**src/rtl/wb_dispatch_n_pkg.sv**
```systemverilog
// Shared definitions for the Wishbone window dispatcher: FSM encoding,
// default timeout and the address-map window indices.
package wb_pkg;

  typedef enum logic [1:0] {
    ST_IDLE  = 2'd0,
    ST_FWD   = 2'd1,
    ST_LOCAL = 2'd2
  } state_t;

  localparam int unsigned TIMEOUT_DEF = 16;
  localparam int unsigned SEL_W_DEF   = 3;

  localparam int unsigned PCFG_WIN = 1;
  localparam int unsigned CNTR_WIN = 7;

  // Populated-window mask built from the window indices above.
  localparam logic [(1 << SEL_W_DEF)-1:0] SLV_MASK_DEF =
    ((1 << SEL_W_DEF)'(1) << PCFG_WIN) | ((1 << SEL_W_DEF)'(1) << CNTR_WIN);

endpackage

```
**src/rtl/wb_dispatch_n_if.sv**
```systemverilog
// Bus bundle between the requester, the dispatcher and the peripheral windows.
// Handshake: a transfer is requested while cyc&stb are high and completes in
// the cycle ack is high; the requester holds stb/adr/dat stable until that ack.
interface wb_dispatch_n_if #(
  parameter int unsigned ADR_W = 7,
  parameter int unsigned SEL_W = 3,
  parameter int unsigned DAT_W = 32
);
  localparam int unsigned NSLV   = 1 << SEL_W;
  localparam int unsigned SADR_W = ADR_W - SEL_W;

  logic                  wb_stb_i;
  logic                  wb_cyc_i;
  logic                  wb_we_i;
  logic [ADR_W-1:0]      wb_adr_i;
  logic [DAT_W-1:0]      wb_dat_i;
  logic [DAT_W-1:0]      wb_dat_o;
  logic                  wb_ack_o;

  logic [NSLV-1:0]       s_stb_o;
  logic                  s_cyc_o;
  logic                  s_we_o;
  logic [SADR_W-1:0]     s_adr_o;
  logic [DAT_W-1:0]      s_dat_o;
  logic [NSLV*DAT_W-1:0] s_dat_i;
  logic [NSLV-1:0]       s_ack_i;

  modport slave (
    input  wb_stb_i, wb_cyc_i, wb_we_i, wb_adr_i, wb_dat_i, s_dat_i, s_ack_i,
    output wb_dat_o, wb_ack_o, s_stb_o, s_cyc_o, s_we_o, s_adr_o, s_dat_o
  );

  modport master (
    output wb_stb_i, wb_cyc_i, wb_we_i, wb_adr_i, wb_dat_i, s_dat_i, s_ack_i,
    input  wb_dat_o, wb_ack_o, s_stb_o, s_cyc_o, s_we_o, s_adr_o, s_dat_o
  );
endinterface

```
**src/rtl/wb_dispatch_n_timeout_cntr.sv**
```systemverilog
// Clear/enable cycle counter that flags when it sits at TIMEOUT-1.
module wb_timeout_cntr #(
  parameter int unsigned TIMEOUT = 16
) (
  input  logic clk,
  input  logic rst,
  input  logic i_clr,
  input  logic i_en,
  output logic o_term
);
  localparam int unsigned CNT_W = $clog2(TIMEOUT);
  localparam logic [CNT_W-1:0] TERM = CNT_W'(TIMEOUT - 1);

  logic [CNT_W-1:0] r_cnt;

  always_ff @(posedge clk) begin
    if (!rst) begin
      r_cnt <= '0;
    end else if (i_clr) begin
      r_cnt <= '0;
    end else if (i_en) begin
      r_cnt <= r_cnt + 1'b1;
    end
  end

  assign o_term = (r_cnt == TERM);
endmodule

```
**src/rtl/wb_dispatch_n.sv**
```systemverilog
// Wishbone dispatcher: decodes the upper address bits into a window, forwards
// the access to populated windows, self-acks unmapped ones and bounds latency.
module wb_dispatch_n
  import wb_pkg::*;
#(
  parameter int unsigned ADR_W   = 7,
  parameter int unsigned SEL_W   = SEL_W_DEF,
  parameter int unsigned DAT_W   = 32,
  parameter logic [(1 << SEL_W)-1:0] SLV_MASK = SLV_MASK_DEF,
  parameter int unsigned TIMEOUT = TIMEOUT_DEF
) (
  input  logic              clk,
  input  logic              rst,
  wb_dispatch_n_if.slave    bus,
  input  logic              err_clr_i,
  output logic              err_o,
  output logic [SEL_W-1:0]  err_win_o,
  output state_t            o_dbg_state
);
  localparam int unsigned NSLV = 1 << SEL_W;

  state_t           r_state;
  state_t           w_next;
  logic [SEL_W-1:0] r_sel;
  logic             r_err;
  logic [SEL_W-1:0] r_err_win;

  logic             w_req;
  logic [SEL_W-1:0] w_adr_sel;
  logic             w_slv_ack;
  logic [DAT_W-1:0] w_slv_dat;
  logic             w_tmr_clr;
  logic             w_tmr_en;
  logic             w_tmr_term;
  logic             w_ack;
  logic [DAT_W-1:0] w_dat;
  logic [NSLV-1:0]  w_stb;
  logic             w_tmo;

  assign w_req     = bus.wb_cyc_i & bus.wb_stb_i;
  assign w_adr_sel = bus.wb_adr_i[ADR_W-1 -: SEL_W];
  assign w_slv_ack = bus.s_ack_i[r_sel];
  assign w_slv_dat = bus.s_dat_i[r_sel*DAT_W +: DAT_W];

  // The timer only runs while a forwarded access waits; leaving FWD rearms it.
  assign w_tmr_clr = (r_state != ST_FWD);
  assign w_tmr_en  = (r_state == ST_FWD) & ~w_slv_ack;

  wb_timeout_cntr #(.TIMEOUT(TIMEOUT)) u_tmr (
    .clk    (clk),
    .rst    (rst),
    .i_clr  (w_tmr_clr),
    .i_en   (w_tmr_en),
    .o_term (w_tmr_term)
  );

  always_comb begin
    w_next = r_state;
    w_ack  = 1'b0;
    w_dat  = '0;
    w_stb  = '0;
    w_tmo  = 1'b0;
    case (r_state)
      ST_IDLE: begin
        if (w_req) begin
          w_next = SLV_MASK[w_adr_sel] ? ST_FWD : ST_LOCAL;
        end
      end
      ST_FWD: begin
        if (!bus.wb_cyc_i) begin
          w_next = ST_IDLE;
        end else if (w_slv_ack) begin
          w_stb[r_sel] = bus.wb_stb_i;
          w_ack        = 1'b1;
          w_dat        = w_slv_dat;
          w_next       = ST_IDLE;
        end else if (w_tmr_term) begin
          // Forced completion: strobe withdrawn, zero data returned.
          w_ack  = 1'b1;
          w_tmo  = 1'b1;
          w_next = ST_IDLE;
        end else begin
          w_stb[r_sel] = bus.wb_stb_i;
        end
      end
      ST_LOCAL: begin
        w_ack  = bus.wb_cyc_i;
        w_next = ST_IDLE;
      end
      default: w_next = ST_IDLE;
    endcase
  end

  always_ff @(posedge clk) begin
    if (!rst) begin
      r_state   <= ST_IDLE;
      r_sel     <= '0;
      r_err     <= 1'b0;
      r_err_win <= '0;
    end else begin
      r_state <= w_next;
      if (r_state == ST_IDLE && w_req) begin
        r_sel <= w_adr_sel;
      end
      if (w_tmo && !r_err) begin
        r_err_win <= r_sel;
      end
      // A clear in the same cycle as a timeout leaves the flag low.
      if (err_clr_i) begin
        r_err <= 1'b0;
      end else if (w_tmo) begin
        r_err <= 1'b1;
      end
    end
  end

  assign bus.wb_ack_o = w_ack;
  assign bus.wb_dat_o = w_dat;
  assign bus.s_stb_o  = w_stb;
  assign bus.s_cyc_o  = bus.wb_cyc_i;
  assign bus.s_we_o   = bus.wb_we_i;
  assign bus.s_adr_o  = bus.wb_adr_i[ADR_W-SEL_W-1:0];
  assign bus.s_dat_o  = bus.wb_dat_i;

  assign err_o       = r_err;
  assign err_win_o   = r_err_win;
  assign o_dbg_state = r_state;
endmodule
```
**src/flat_wrapper.sv**
```systemverilog
// flat-port wrapper written by rule: the top's interface ports become plain ports
module wb_dispatch_n_flat import wb_pkg::*;
#(
  parameter int unsigned ADR_W   = 7,
  parameter int unsigned SEL_W   = SEL_W_DEF,
  parameter int unsigned DAT_W   = 32,
  parameter logic [(1 << SEL_W)-1:0] SLV_MASK = SLV_MASK_DEF,
  parameter int unsigned TIMEOUT = TIMEOUT_DEF
)
  (clk, rst, err_clr_i, err_o, err_win_o, o_dbg_state, bus_wb_stb_i, bus_wb_cyc_i, bus_wb_we_i, bus_wb_adr_i, bus_wb_dat_i, bus_s_dat_i, bus_s_ack_i, bus_wb_dat_o, bus_wb_ack_o, bus_s_stb_o, bus_s_cyc_o, bus_s_we_o, bus_s_adr_o, bus_s_dat_o);
  wb_dispatch_n_if #(.ADR_W(ADR_W), .SEL_W(SEL_W), .DAT_W(DAT_W)) bus_i ();
  input  logic clk;
  input  logic rst;
  input  logic err_clr_i;
  output logic err_o;
  output logic [SEL_W-1:0] err_win_o;
  output state_t o_dbg_state;
  input wire logic [$bits(bus_i.wb_stb_i)-1:0] bus_wb_stb_i;
  input wire logic [$bits(bus_i.wb_cyc_i)-1:0] bus_wb_cyc_i;
  input wire logic [$bits(bus_i.wb_we_i)-1:0] bus_wb_we_i;
  input wire logic [$bits(bus_i.wb_adr_i)-1:0] bus_wb_adr_i;
  input wire logic [$bits(bus_i.wb_dat_i)-1:0] bus_wb_dat_i;
  input wire logic [$bits(bus_i.s_dat_i)-1:0] bus_s_dat_i;
  input wire logic [$bits(bus_i.s_ack_i)-1:0] bus_s_ack_i;
  output wire logic [$bits(bus_i.wb_dat_o)-1:0] bus_wb_dat_o;
  output wire logic [$bits(bus_i.wb_ack_o)-1:0] bus_wb_ack_o;
  output wire logic [$bits(bus_i.s_stb_o)-1:0] bus_s_stb_o;
  output wire logic [$bits(bus_i.s_cyc_o)-1:0] bus_s_cyc_o;
  output wire logic [$bits(bus_i.s_we_o)-1:0] bus_s_we_o;
  output wire logic [$bits(bus_i.s_adr_o)-1:0] bus_s_adr_o;
  output wire logic [$bits(bus_i.s_dat_o)-1:0] bus_s_dat_o;
  assign bus_i.wb_stb_i = bus_wb_stb_i;
  assign bus_i.wb_cyc_i = bus_wb_cyc_i;
  assign bus_i.wb_we_i = bus_wb_we_i;
  assign bus_i.wb_adr_i = bus_wb_adr_i;
  assign bus_i.wb_dat_i = bus_wb_dat_i;
  assign bus_i.s_dat_i = bus_s_dat_i;
  assign bus_i.s_ack_i = bus_s_ack_i;
  assign bus_wb_dat_o = bus_i.wb_dat_o;
  assign bus_wb_ack_o = bus_i.wb_ack_o;
  assign bus_s_stb_o = bus_i.s_stb_o;
  assign bus_s_cyc_o = bus_i.s_cyc_o;
  assign bus_s_we_o = bus_i.s_we_o;
  assign bus_s_adr_o = bus_i.s_adr_o;
  assign bus_s_dat_o = bus_i.s_dat_o;
  wb_dispatch_n #(.ADR_W(ADR_W), .SEL_W(SEL_W), .DAT_W(DAT_W), .SLV_MASK(SLV_MASK), .TIMEOUT(TIMEOUT)) u_core (.clk(clk), .rst(rst), .bus(bus_i), .err_clr_i(err_clr_i), .err_o(err_o), .err_win_o(err_win_o), .o_dbg_state(o_dbg_state));
endmodule
```
**config.mk**
```make
export PLATFORM = asap7
export DESIGN_NAME = wb_dispatch_n_flat
export DESIGN_NICKNAME = d
export VERILOG_FILES = /design/src/rtl/wb_dispatch_n_pkg.sv /design/src/rtl/wb_dispatch_n_if.sv /design/src/rtl/wb_dispatch_n_timeout_cntr.sv /design/src/rtl/wb_dispatch_n.sv /design/src/flat_wrapper.sv
export SDC_FILE = /design/constraint.sdc
export NUM_CORES = 1
export LEC_CHECK = 0
export ABC_AREA = 1
export BUFFER_PORTS_ARGS = -buffer_cell BUFx2_ASAP7_75t_R
export CAP_MARGIN = 20
export CORE_MARGIN = 0.75
export CORE_UTILIZATION = 37
export CORNER = BC
export DETAILED_ROUTE_END_ITERATION = 16
export PLACE_DENSITY = 0.87
export SETUP_SLACK_MARGIN = 2.0
export SLEW_MARGIN = 20
export SYNTH_ARGS = -nofsm -noshare
export SYNTH_HDL_FRONTEND = slang
export SYNTH_SLANG_ARGS = --single-unit
export TNS_END_PERCENT = 30
```
**constraint.sdc**
```tcl
# times in ps, capacitances in fF
create_clock -name clk -period 170 [get_ports clk]
set_input_delay 17 -clock clk [delete_from_list [all_inputs] [get_ports clk]]
set_output_delay 17 -clock clk [all_outputs]
set_load 1 [all_outputs]
```
==> impl_metrics.tcl, run 1 <==
set metrics [dict create \
    critPathLaunchType "flop" \
    grt_pass1_wl_mm 3.099 \
    multi_input_area_sq_um 42.92 \
    initial_utilization_pct 38.06 \
    synth_top_area_share_pct 24.15 \
    vdd_drop_max_v 0.002867 \
    synth_fp_nets 834 \
    wl_m3_microns 862 \
    critPathArrivalTime_ps 238 \
    post-route-min-period_ps 254.5 \
    r2r_slack_ps -35 \
    synth_comb_area_leader "compound AO/OA/AOI/OAI gates" \
    fmax_mhz 3929 \
    min_path_type "in -> reg" \
    synth_area_sq_um 54.94 \
    clock-sinks 13 \
    r2r-start "u_core.r_sel[0]" \
    slowest_delay_ps 56 \
    synth_cell_types 26 \
    htree_levels 1 \
    dp_cells 906 \
    ant_nets 0 \
    synth.top_cells.by_area "OA21x2 24%, OAI21x1 15%, AOI22x1 8.5%" \
    via_count 6493 \
    setup_viol 51 \
    synth-seq-cells 13 \
    critPathSlowestCell "DFFHQNx3" \
    num_rows 44 \
    worst_slack_ps -84.54 \
    synthAdderAreaFrac_pct 0 \
    layout-drive-gt1-share_pct 65.54 \
    reg2reg_depth 10 \
    final_nets 1140 \
    cp_data_required_time_ps 153 \
    worstHoldPathCells 4 \
    pre_cts_ws_ps -42.96 \
    wirelength_mm 2.046 \
    cts-root-buf "BUFx4" \
    grt_pass1_vias 6204 \
    crit_fanout 40 \
    path_clk_slew_ps 14 \
    power_density_mw_per_mm2 10530 \
    synthTopCellsByCount "130 x OA21x2, 73 x OAI21x1, 59 x BUFx2" \
    final_core_util_pct 56.68 \
    cts_made_buffers 3 \
    grt_usage_pct 12.75 \
    drt_iter0_markers 68 \
    p_leak_nw 59.63 \
    seq_area_sq_um 3.835 \
    wl_m2_microns 664 \
    ys_seq_area_share_pct 6.900 \
    synthSimpleGateAreaFrac_pct 20.86 \
    critPathKind "reg -> out" \
    yosysWarnings 1 \
    holdPathEnd "u_core.err_o" \
    violations "negative setup slack" \
    grt_overflow 0 \
    outcome "finished, violations left" \
    fin_setup_tns_ps -3542 \
    path_cells "BUFx6f > BUFx6f > OA21x2 > OA21x2 > NOR2x1 > AND3x1 > NOR2x1 > BUFx3" \
    final.setup_skew_ps 1.592 \
    die-area_sq_um 187.3 \
    core-area_sq_um 144.3 \
    avgSynthCellArea_sq_um 0.1046 \
    viasPerCell 7.073 \
    synth_compound_area_share_pct 56.69 \
    cts_tree "built" \
    synthMostInstantiatedCell "OA21x2" \
    path_delay_family "buffers and inverters" \
    tightest_slew_ps 55.06 \
    num-fill-cells 770 \
    cp_num_buf_inv 3 \
    rsz0062_at_grt "true" \
    setup.worst_path.end_class "primary output" \
    fin_cells 918 \
    first_pass_iters 4 \
    r2r-end "u_core.err_win_o[1]" \
    io_pins 394 \
    gp_congestion 0.5987 \
    maxSlewHeadroom_pct 82.79 \
    diodes 0 \
    cts_buffer_depth 2 \
    die_w_microns 13.69 \
    timing.final.crit_share_pct 149.7 \
    fp.dieH_microns 13.69 \
    min-delay-start "err_clr_i" \
    hold_viol_final 0 \
    maxCapViolations 0 \
    syn2layout_area_growth_pct 48.91 \
    slew_viol_final 0 \
    synth_xor_area_share_pct 0 \
    remaining_drc_errors 0 \
    io_buffers 319 \
    grt_start_max_net_pins 41 \
    dp_hpwl_mm 1.731 \
    synthArstFlopShare_pct 0 \
    post_drt_wl_per_cell_microns 2.229 \
    synth_cells 525 \
    wl_m4_microns 294 \
    yosys.area.top_type "OA21x2" \
    clk_latency_ps 37 \
    synth_top_flop_cell "DFFHQNx1" \
]
[sequential cells by signal (all words and copies together) (netlist names)]
register            count
u_core.err_win_o        3
u_core.r_sel            3
u_core.o_dbg_state      2
u_core.u_tmr.r_cnt      4
u_core.err_o            1
[report_power, final]
part | internal, mW | switching [mW]
combinational | 0.350 | 0.295
sequential | 0.120 | 0.00535
clock | 0.0497 | 0.0406
total | 0.520 | 0.341
[how the worst max path moves through the flow]
stage / startpoint / endpoint / slack [ps] / cells past startpoint
floorplan: u_core.r_sel[0] / bus_wb_dat_o[18] / -10 / 9
global placement: u_core.r_sel[0] / bus_s_stb_o[1] / -40 / 10
detailed placement: u_core.r_sel[0] / bus_s_stb_o[1] / -43 / 10
CTS: u_core.r_sel[0] / bus_wb_dat_o[29] / -79 / 9
global route: u_core.r_sel[0] / bus_wb_dat_o[26] / -88 / 9
finish: u_core.r_sel[0] / bus_wb_dat_o[26] / -85 / 8
[logic make-up after synthesis]
logic type             Yosys count
AOI/OAI and AO/OA              274
and+or+nand+nor                123
buffers and inverters          115
DFF                             13
[cell usage in the layout (no fill, tap or decap), drive strengths merged]
master,n
AND2,4
AND3,46
AND4,1
AO21,3
AOI21,27
AOI211,4
AOI22,32
BUF,389
DFFHQN,13
INV,31
NAND2,18
NAND3,4
NOR2,47
NOR3,2
OA21,130
OA211,5
OAI21,73
OR4,1
[metrics by stage]
step                      power [mW]  instance area [sq um]  hold slack, ps
final                         0.8612                  81.81           9.237
after CTS                     0.8589                  81.75           8.283
after detailed placement      0.7571                  79.96           26.00
after global routing          0.8887                  81.81           9.542
after floorplan               0.5582                  55.00           12.81
after global placement        0.7518                  79.96           25.71
[final cells by class]
class	instances	area share, %
Clock buffer	4	0.4634
Multi-Input combinational cell	397	52.47
Tap cell	88	3.137
Inverter	31	1.854
Timing Repair Buffer	385	37.39
Sequential cell	13	4.687
[worst register-to-register path, stage by stage (launching register included)]
cell and delay, ps:
DFFHQNx3 56, BUFx6f 22, NAND2x1 14, AOI21x1 10, OAI21x1 15, NAND2x2 12, BUFx6f 16, BUFx3 16
NOR3x2 12, NAND3x1 11, AOI21x1 10
[routing by layer]
metal | track usage [%] | vias up | share of wire [%]
M1 | - | 2439 | -
M2 | 26.83 | 3155 | 32
M3 | 23.36 | 612 | 42
M4 | 4.805 | 243 | 14
M5 | 6.557 | 44 | 9.5
M6 | 1.819 | 0 | 1.4
M7 | 0 | - | 0
[repair_timing]
item / 4_1_cts / 5_1_grt
hold buffers: 3 / 0
gates resized for setup: 32 / 1
setup endpoints to repair: 51 / 51
hold endpoints to repair: 2 / 0
setup buffers: 5 / 0
pin swaps: 4 / 1
gates cloned: 0 / 0
(Power assumes the default switching activity.)
==> inputs of run 2 (changes only) <==
- CORE_MARGIN: 0.75 -> 1
==> run 2 against run 1 <==
Against the previous run: critical endpoint is now bus_wb_dat_o[14]; die area rose by 7.4%; non-clock buffer count rose by 5; largest cell class unchanged; wire length rose by 5.1%; flip-flop and latch count did not move; first-iteration DRC count rose by 130%; sequential power barely moved; clock-buffer cell count did not move; sequential share of layout area fell by 0.18 points; global-route usage fell by 0.39 points; the run still ends with negative setup slack unresolved.
==> impl_metrics.tcl, run 2 (synthesis results as in run 1) <==
set metrics [dict create \
    outcome "finished, violations left" \
    violations "negative setup slack" \
    setup.worst_path.end_class "primary output" \
    worstHoldPathCells 4 \
    viasPerCell 7.007 \
    reg2reg_depth 10 \
    grt_overflow 0 \
    initial_utilization_pct 38.06 \
    fin_cells 923 \
    crit_top_cell "BUFx6f" \
    io_buffers 319 \
    final_core_util_pct 58.73 \
    cts_buffer_depth 2 \
    clock-sinks 13 \
    die_w_microns 14.19 \
    grt_pass1_wl_mm 3.125 \
    first_pass_iters 4 \
    hold_viol_final 0 \
    fmax_mhz 3998 \
    io_pins 394 \
    timing.final.crit_share_pct 147.1 \
    ant_nets 0 \
    vdd_drop_max_v 0.003339 \
    syn2layout_area_growth_pct 54.30 \
    power_density_mw_per_mm2 10510 \
    holdWs_ps 9.011 \
    m4_usage_pct 4.491 \
    dp_cells 905 \
    m2_usage_pct 25.19 \
    grt_usage_pct 12.36 \
    grt_pass1_vias 6347 \
    final_cell_mix "293 x BUFx2, 130 x OA21x2, 73 x OAI21x1, 57 x BUFx3, 42 x AND3x1" \
    worst_slack_ps -80.12 \
    design_area_sq_um 84.77 \
    cp_data_required_time_ps 153 \
    grt_start_max_net_pins 26 \
    maxSlewHeadroom_pct 85.71 \
    r2r-start "u_core.r_sel[0]" \
    dp_hpwl_mm 1.781 \
    final.setup_skew_ps 1.337 \
    layout-drive-gt1-share_pct 67.43 \
    min-delay-start "err_clr_i" \
    r2r_slack_ps -31 \
    wirelength_mm 2.150 \
    r2r-end "u_core.err_win_o[0]" \
    path_delay_family "buffers and inverters" \
    path_cells "BUFx6f > BUFx6f > BUFx10 > OA21x2 > OAI21x1 > AND3x1 > AOI21x1 > BUFx3" \
    design_power_total_mw 0.8912 \
    clk_latency_ps 37 \
    critPathKind "reg -> out" \
    cts_made_buffers 3 \
    diodes 0 \
    layout_commonest_cell "BUFx2" \
    holdPathEnd "u_core.err_o" \
    gp_congestion 0.6019 \
    setup_viol 51 \
    slew_viol_final 0 \
    via_count 6467 \
    remaining_drc_errors 0 \
    rsz0062_at_grt "true" \
    placed_area_sq_um 80.10 \
    slowest_delay_ps 57 \
    num_rows 44 \
    drt_iter0_markers 158 \
    critPathArrivalTime_ps 233 \
    maxCapViolations 0 \
    cts-root-buf "BUFx4" \
    post_drt_wl_per_cell_microns 2.329 \
    tightest_slew_ps 45.72 \
    min_path_type "in -> reg" \
    final_nets 1145 \
    p_leak_nw 64.22 \
    fp.dieH_microns 14.19 \
    critPathLaunchType "flop" \
    crit_fanout 25 \
    regMostFlops "u_core.u_tmr.r_cnt" \
    m3_usage_pct 23.08 \
    path_clk_slew_ps 13 \
    busiest_layer "M2" \
    cp_num_buf_inv 4 \
    core-area_sq_um 144.3 \
    post-route-min-period_ps 250.1 \
    cts_tree "built" \
    die-area_sq_um 201.2 \
    critPathSlowestCell "DFFHQNx3" \
    largest_reg_flops 4 \
    htree_levels 1 \
]
run 2: changes by cell type in the layout (fill, tap and decap cells not counted), sizes merged:
cell	delta
BUF	+5
run 2: worst min-delay path, stage by stage:
cell and delay [ps]:
BUFx2 10, BUFx2 11, BUFx2 12, AOI211x1 7
run 2: final cells by class:
cell class | count | area [sq um]
Fill cell | 753 | 59.57
Multi-Input combinational cell | 397 | 43.83
Timing Repair Buffer | 390 | 32.66
Sequential cell | 13 | 3.820
Tap cell | 88 | 2.566
Inverter | 31 | 1.516
Clock buffer | 4 | 0.3791
run 2: through the flow:
stage / setup WS, ps / setup TNS, ps
floorplan: -10.31 / -324.0
global placement: -41.73 / -1685
detailed placement: -42.98 / -1749
CTS: -80.29 / -3325
global route: -87.66 / -3700
finish: -80.12 / -3312
run 2: report_power, final:
part / internal, mW / switching, mW / leakage, nW
Sequential: 0.120 / 0.00464 / 2.22
Clock: 0.0497 / 0.0395 / 0.272
Combinational: 0.371 / 0.306 / 61.7
run 2: repair_timing:
item,in CTS,in global routing
pin swaps,40,19
hold buffers,3,0
setup endpoints to repair,51,51
setup buffers,7,0
gates resized for setup,78,13
cloned,4,0
hold endpoints to repair,2,0
run 2: worst max path at each step:
stage,cells past startpoint,to,slack (ps),startpoint
floorplan,9,bus_wb_dat_o[18],-10,u_core.r_sel[0]
global placement,9,bus_wb_dat_o[28],-42,u_core.r_sel[0]
detailed placement,10,bus_s_stb_o[3],-43,u_core.r_sel[0]
CTS,9,bus_wb_dat_o[4],-80,u_core.r_sel[0]
global route,9,bus_wb_dat_o[4],-88,u_core.r_sel[0]
finish,8,bus_wb_dat_o[14],-80,u_core.r_sel[0]
run 2: metal layers:
| metal | vias up | routed length [microns] |
|---|---|---|
| M2 | 3094 | 620 |
| M5 | 36 | 249 |
| M4 | 258 | 348 |
| M3 | 624 | 906 |
| M7 | - | 0 |
| M1 | 2449 | - |
| M6 | 6 | 25 |
==> inputs of run 3 (changes only) <==
==> constraint.sdc (replaced) <==
# times in ps, capacitances in fF
create_clock -name clk -period 170 [get_ports clk]
set_input_delay 8.5 -clock clk [delete_from_list [all_inputs] [get_ports clk]]
set_output_delay 8.5 -clock clk [all_outputs]
set_load 1 [all_outputs]
==> run 3 against run 2 <==
Against the previous run: the flow still finishes with violations (negative setup slack); critical path depth stayed put; combinational power decreased by 2%; first-iteration DRC count shrank 51%; die area did not move; critical path type unchanged; flip-flop and latch count unchanged; sequential share of layout area rose by 0.063 points; critical endpoint is now bus_wb_dat_o[25]; clock power up 38%; register-to-register slack got worse by 17 ps; sequential power barely moved; global-route usage shrank 0.33 points; largest cell class unchanged.
==> impl_metrics.tcl, run 3 (synthesis results as in run 1) <==
set metrics [dict create \
    crit_fanout 43 \
    cts_tree "built" \
    clock-sinks 13 \
    power_density_mw_per_mm2 10880 \
    cp_data_required_time_ps 162 \
    switchingPower_mw 0.3457 \
    die-area_sq_um 201.2 \
    grt_usage_pct 12.03 \
    fin_cells 921 \
    vdd_drop_max_v 0.004573 \
    critPathLaunchType "flop" \
    core-area_sq_um 144.3 \
    clk_latency_ps 37 \
    wirelength_mm 2.108 \
    ant_nets 0 \
    num_rows 44 \
    p_int_mw 0.5640 \
    cts_buffer_depth 2 \
    worst_slack_ps -79.79 \
    outcome "finished, violations left" \
    rsz0062_at_grt "true" \
    power_frac_seq_pct 13.7 \
    viasPerCell 7.096 \
    wl_m3_microns 849 \
    grt_overflow 0 \
    num-fill-cells 782 \
    final.setup_skew_ps 1.306 \
    timing.final.crit_share_pct 146.9 \
    critPathSlowestCell "DFFHQNx3" \
    fmax_mhz 4003 \
    post_drt_wl_per_cell_microns 2.289 \
    holdWs_ps 1.653 \
    largest_reg_flops 4 \
    design_power_total_mw 0.9098 \
    io_pins 394 \
    post-route-min-period_ps 249.8 \
    min_path_type "in -> reg" \
    crit_top_cell "OA21x2" \
    remaining_drc_errors 0 \
    initial_utilization_pct 38.06 \
    grt_pass1_wl_mm 3.065 \
    layout_commonest_cell "BUFx2" \
    final_cell_mix "293 x BUFx2, 130 x OA21x2, 73 x OAI21x1, 67 x BUFx3" \
    slew_viol_final 0 \
    via_count 6535 \
    syn2layout_area_growth_pct 52.18 \
    setup.worst_path.end_class "primary output" \
    grt_start_max_net_pins 44 \
    layout-drive-gt1-share_pct 66.39 \
    grt_pass1_vias 6199 \
    dp_cells 904 \
    hold_viol_final 0 \
    pwr-share-clk_pct 13.6 \
    path_clk_slew_ps 13 \
    regMostFlops "u_core.u_tmr.r_cnt" \
    diodes 0 \
    critPathArrivalTime_ps 241 \
    tightest_slew_ps 69.80 \
    cts-root-buf "BUFx4" \
    wl_m2_microns 612 \
    slowest_delay_ps 51 \
    critPathKind "reg -> out" \
    die_w_microns 14.19 \
    violations "negative setup slack" \
    path_cells "BUFx6f > BUFx12f > OA21x2 > OA21x2 > NOR2x1 > AND3x1 > NOR2x2 > BUFx3" \
    dp_hpwl_mm 1.754 \
    power_frac_comb_pct 72.7 \
    gp_congestion 0.6127 \
    io_buffers 319 \
    drt_iter0_markers 78 \
    wl_m4_microns 369 \
    fp.dieH_microns 14.19 \
    setup_viol 51 \
    cts_made_buffers 3 \
    p_leak_nw 62.52 \
    htree_levels 1 \
    final_nets 1143 \
    maxCapViolations 0 \
    first_pass_iters 4 \
    switching_share_pct 38.00 \
    maxSlewHeadroom_pct 78.19 \
]
[run 3: cell count changes in the layout (fill, tap and decap cells not counted), moves of 3 or more]
cell | before | now
BUFx3 | 57 | 67
BUFx6f | 32 | 16
NAND2x1 | 8 | 11
NAND2x2 | 10 | 7
NOR2x1 | 38 | 42
NOR2x2 | 9 | 5
[run 3: worst max-delay path: cells and delay by family (launching register included)]
| family | cells | cell delay [ps] |
|---|---|---|
| compound gates | 2 | 43 |
| flops | 1 | 51 |
| simple gates | 3 | 37 |
| buf+inv | 3 | 51 |
[run 3: repair_timing]
item | in CTS | in global routing
setup endpoints to repair | 51 | 51
setup buffers | 3 | 4
gates resized for setup | 50 | 17
cloned | 2 | 0
endpoints found under the hold margin | 2 | 0
hold buffers | 4 | 0
pin swaps | 29 | 13
[run 3: layer usage]
layer / global-route usage [%] / up-vias / share of wire, %
M5: 6.777 / 38 / 12
M6: 1.834 / 0 / 1.5
M1: - / 2446 / -
M4: 4.651 / 249 / 18
M3: 21.24 / 667 / 40
M7: 0 / - / 0
M2: 25.60 / 3135 / 29
[run 3: power by group through the flow]
stage          Sequential [mW]  Combinational (mW)  Clock [mW]
6_report                 0.125               0.662       0.123
3_3_place_gp             0.129               0.620           0
4_1_cts                  0.126               0.643       0.124
3_5_place_dp             0.129               0.624           0
5_1_grt                  0.125               0.687       0.129
2_1_floorplan            0.125               0.433           0
[run 3: path summary, 6_finish.rpt]
check / from / endpoint / slack (ps) / cells past startpoint
worst min-delay path: rst / u_core.o_dbg_state[1] / 2 / 3
worst max register to register: u_core.r_sel[0] / u_core.o_dbg_state[1] / -47 / 12
worst max-delay path: u_core.r_sel[0] / bus_wb_dat_o[25] / -80 / 8
worst min register to register: u_core.u_tmr.r_cnt[3] / u_core.u_tmr.r_cnt[3] / 43 / 1
[run 3: final cells by class]
cell class / count / area [sq um] / share of cell area, %
multi-input combinational: 397 / 43.29 / 51.78
inverter: 31 / 1.531 / 1.831
tap: 88 / 2.566 / 3.069
sequential: 13 / 3.820 / 4.569
timing repair buffer: 388 / 31.86 / 38.11
clock buffer: 4 / 0.5395 / 0.6453
[run 3: per-stage QoR]
stage	cell area [sq um]	util [%]	setup slack, ps	setup TNS (ps)
after global routing	83.60	57.92	-81.93	-3436
after detailed placement	79.67	55.19	-36.50	-1470
after global placement	79.67	55.19	-34.05	-1359
after floorplan	54.98	-	-5.847	-42.37
after CTS	82.17	56.93	-72.77	-3051
final	83.60	57.92	-79.79	-3177
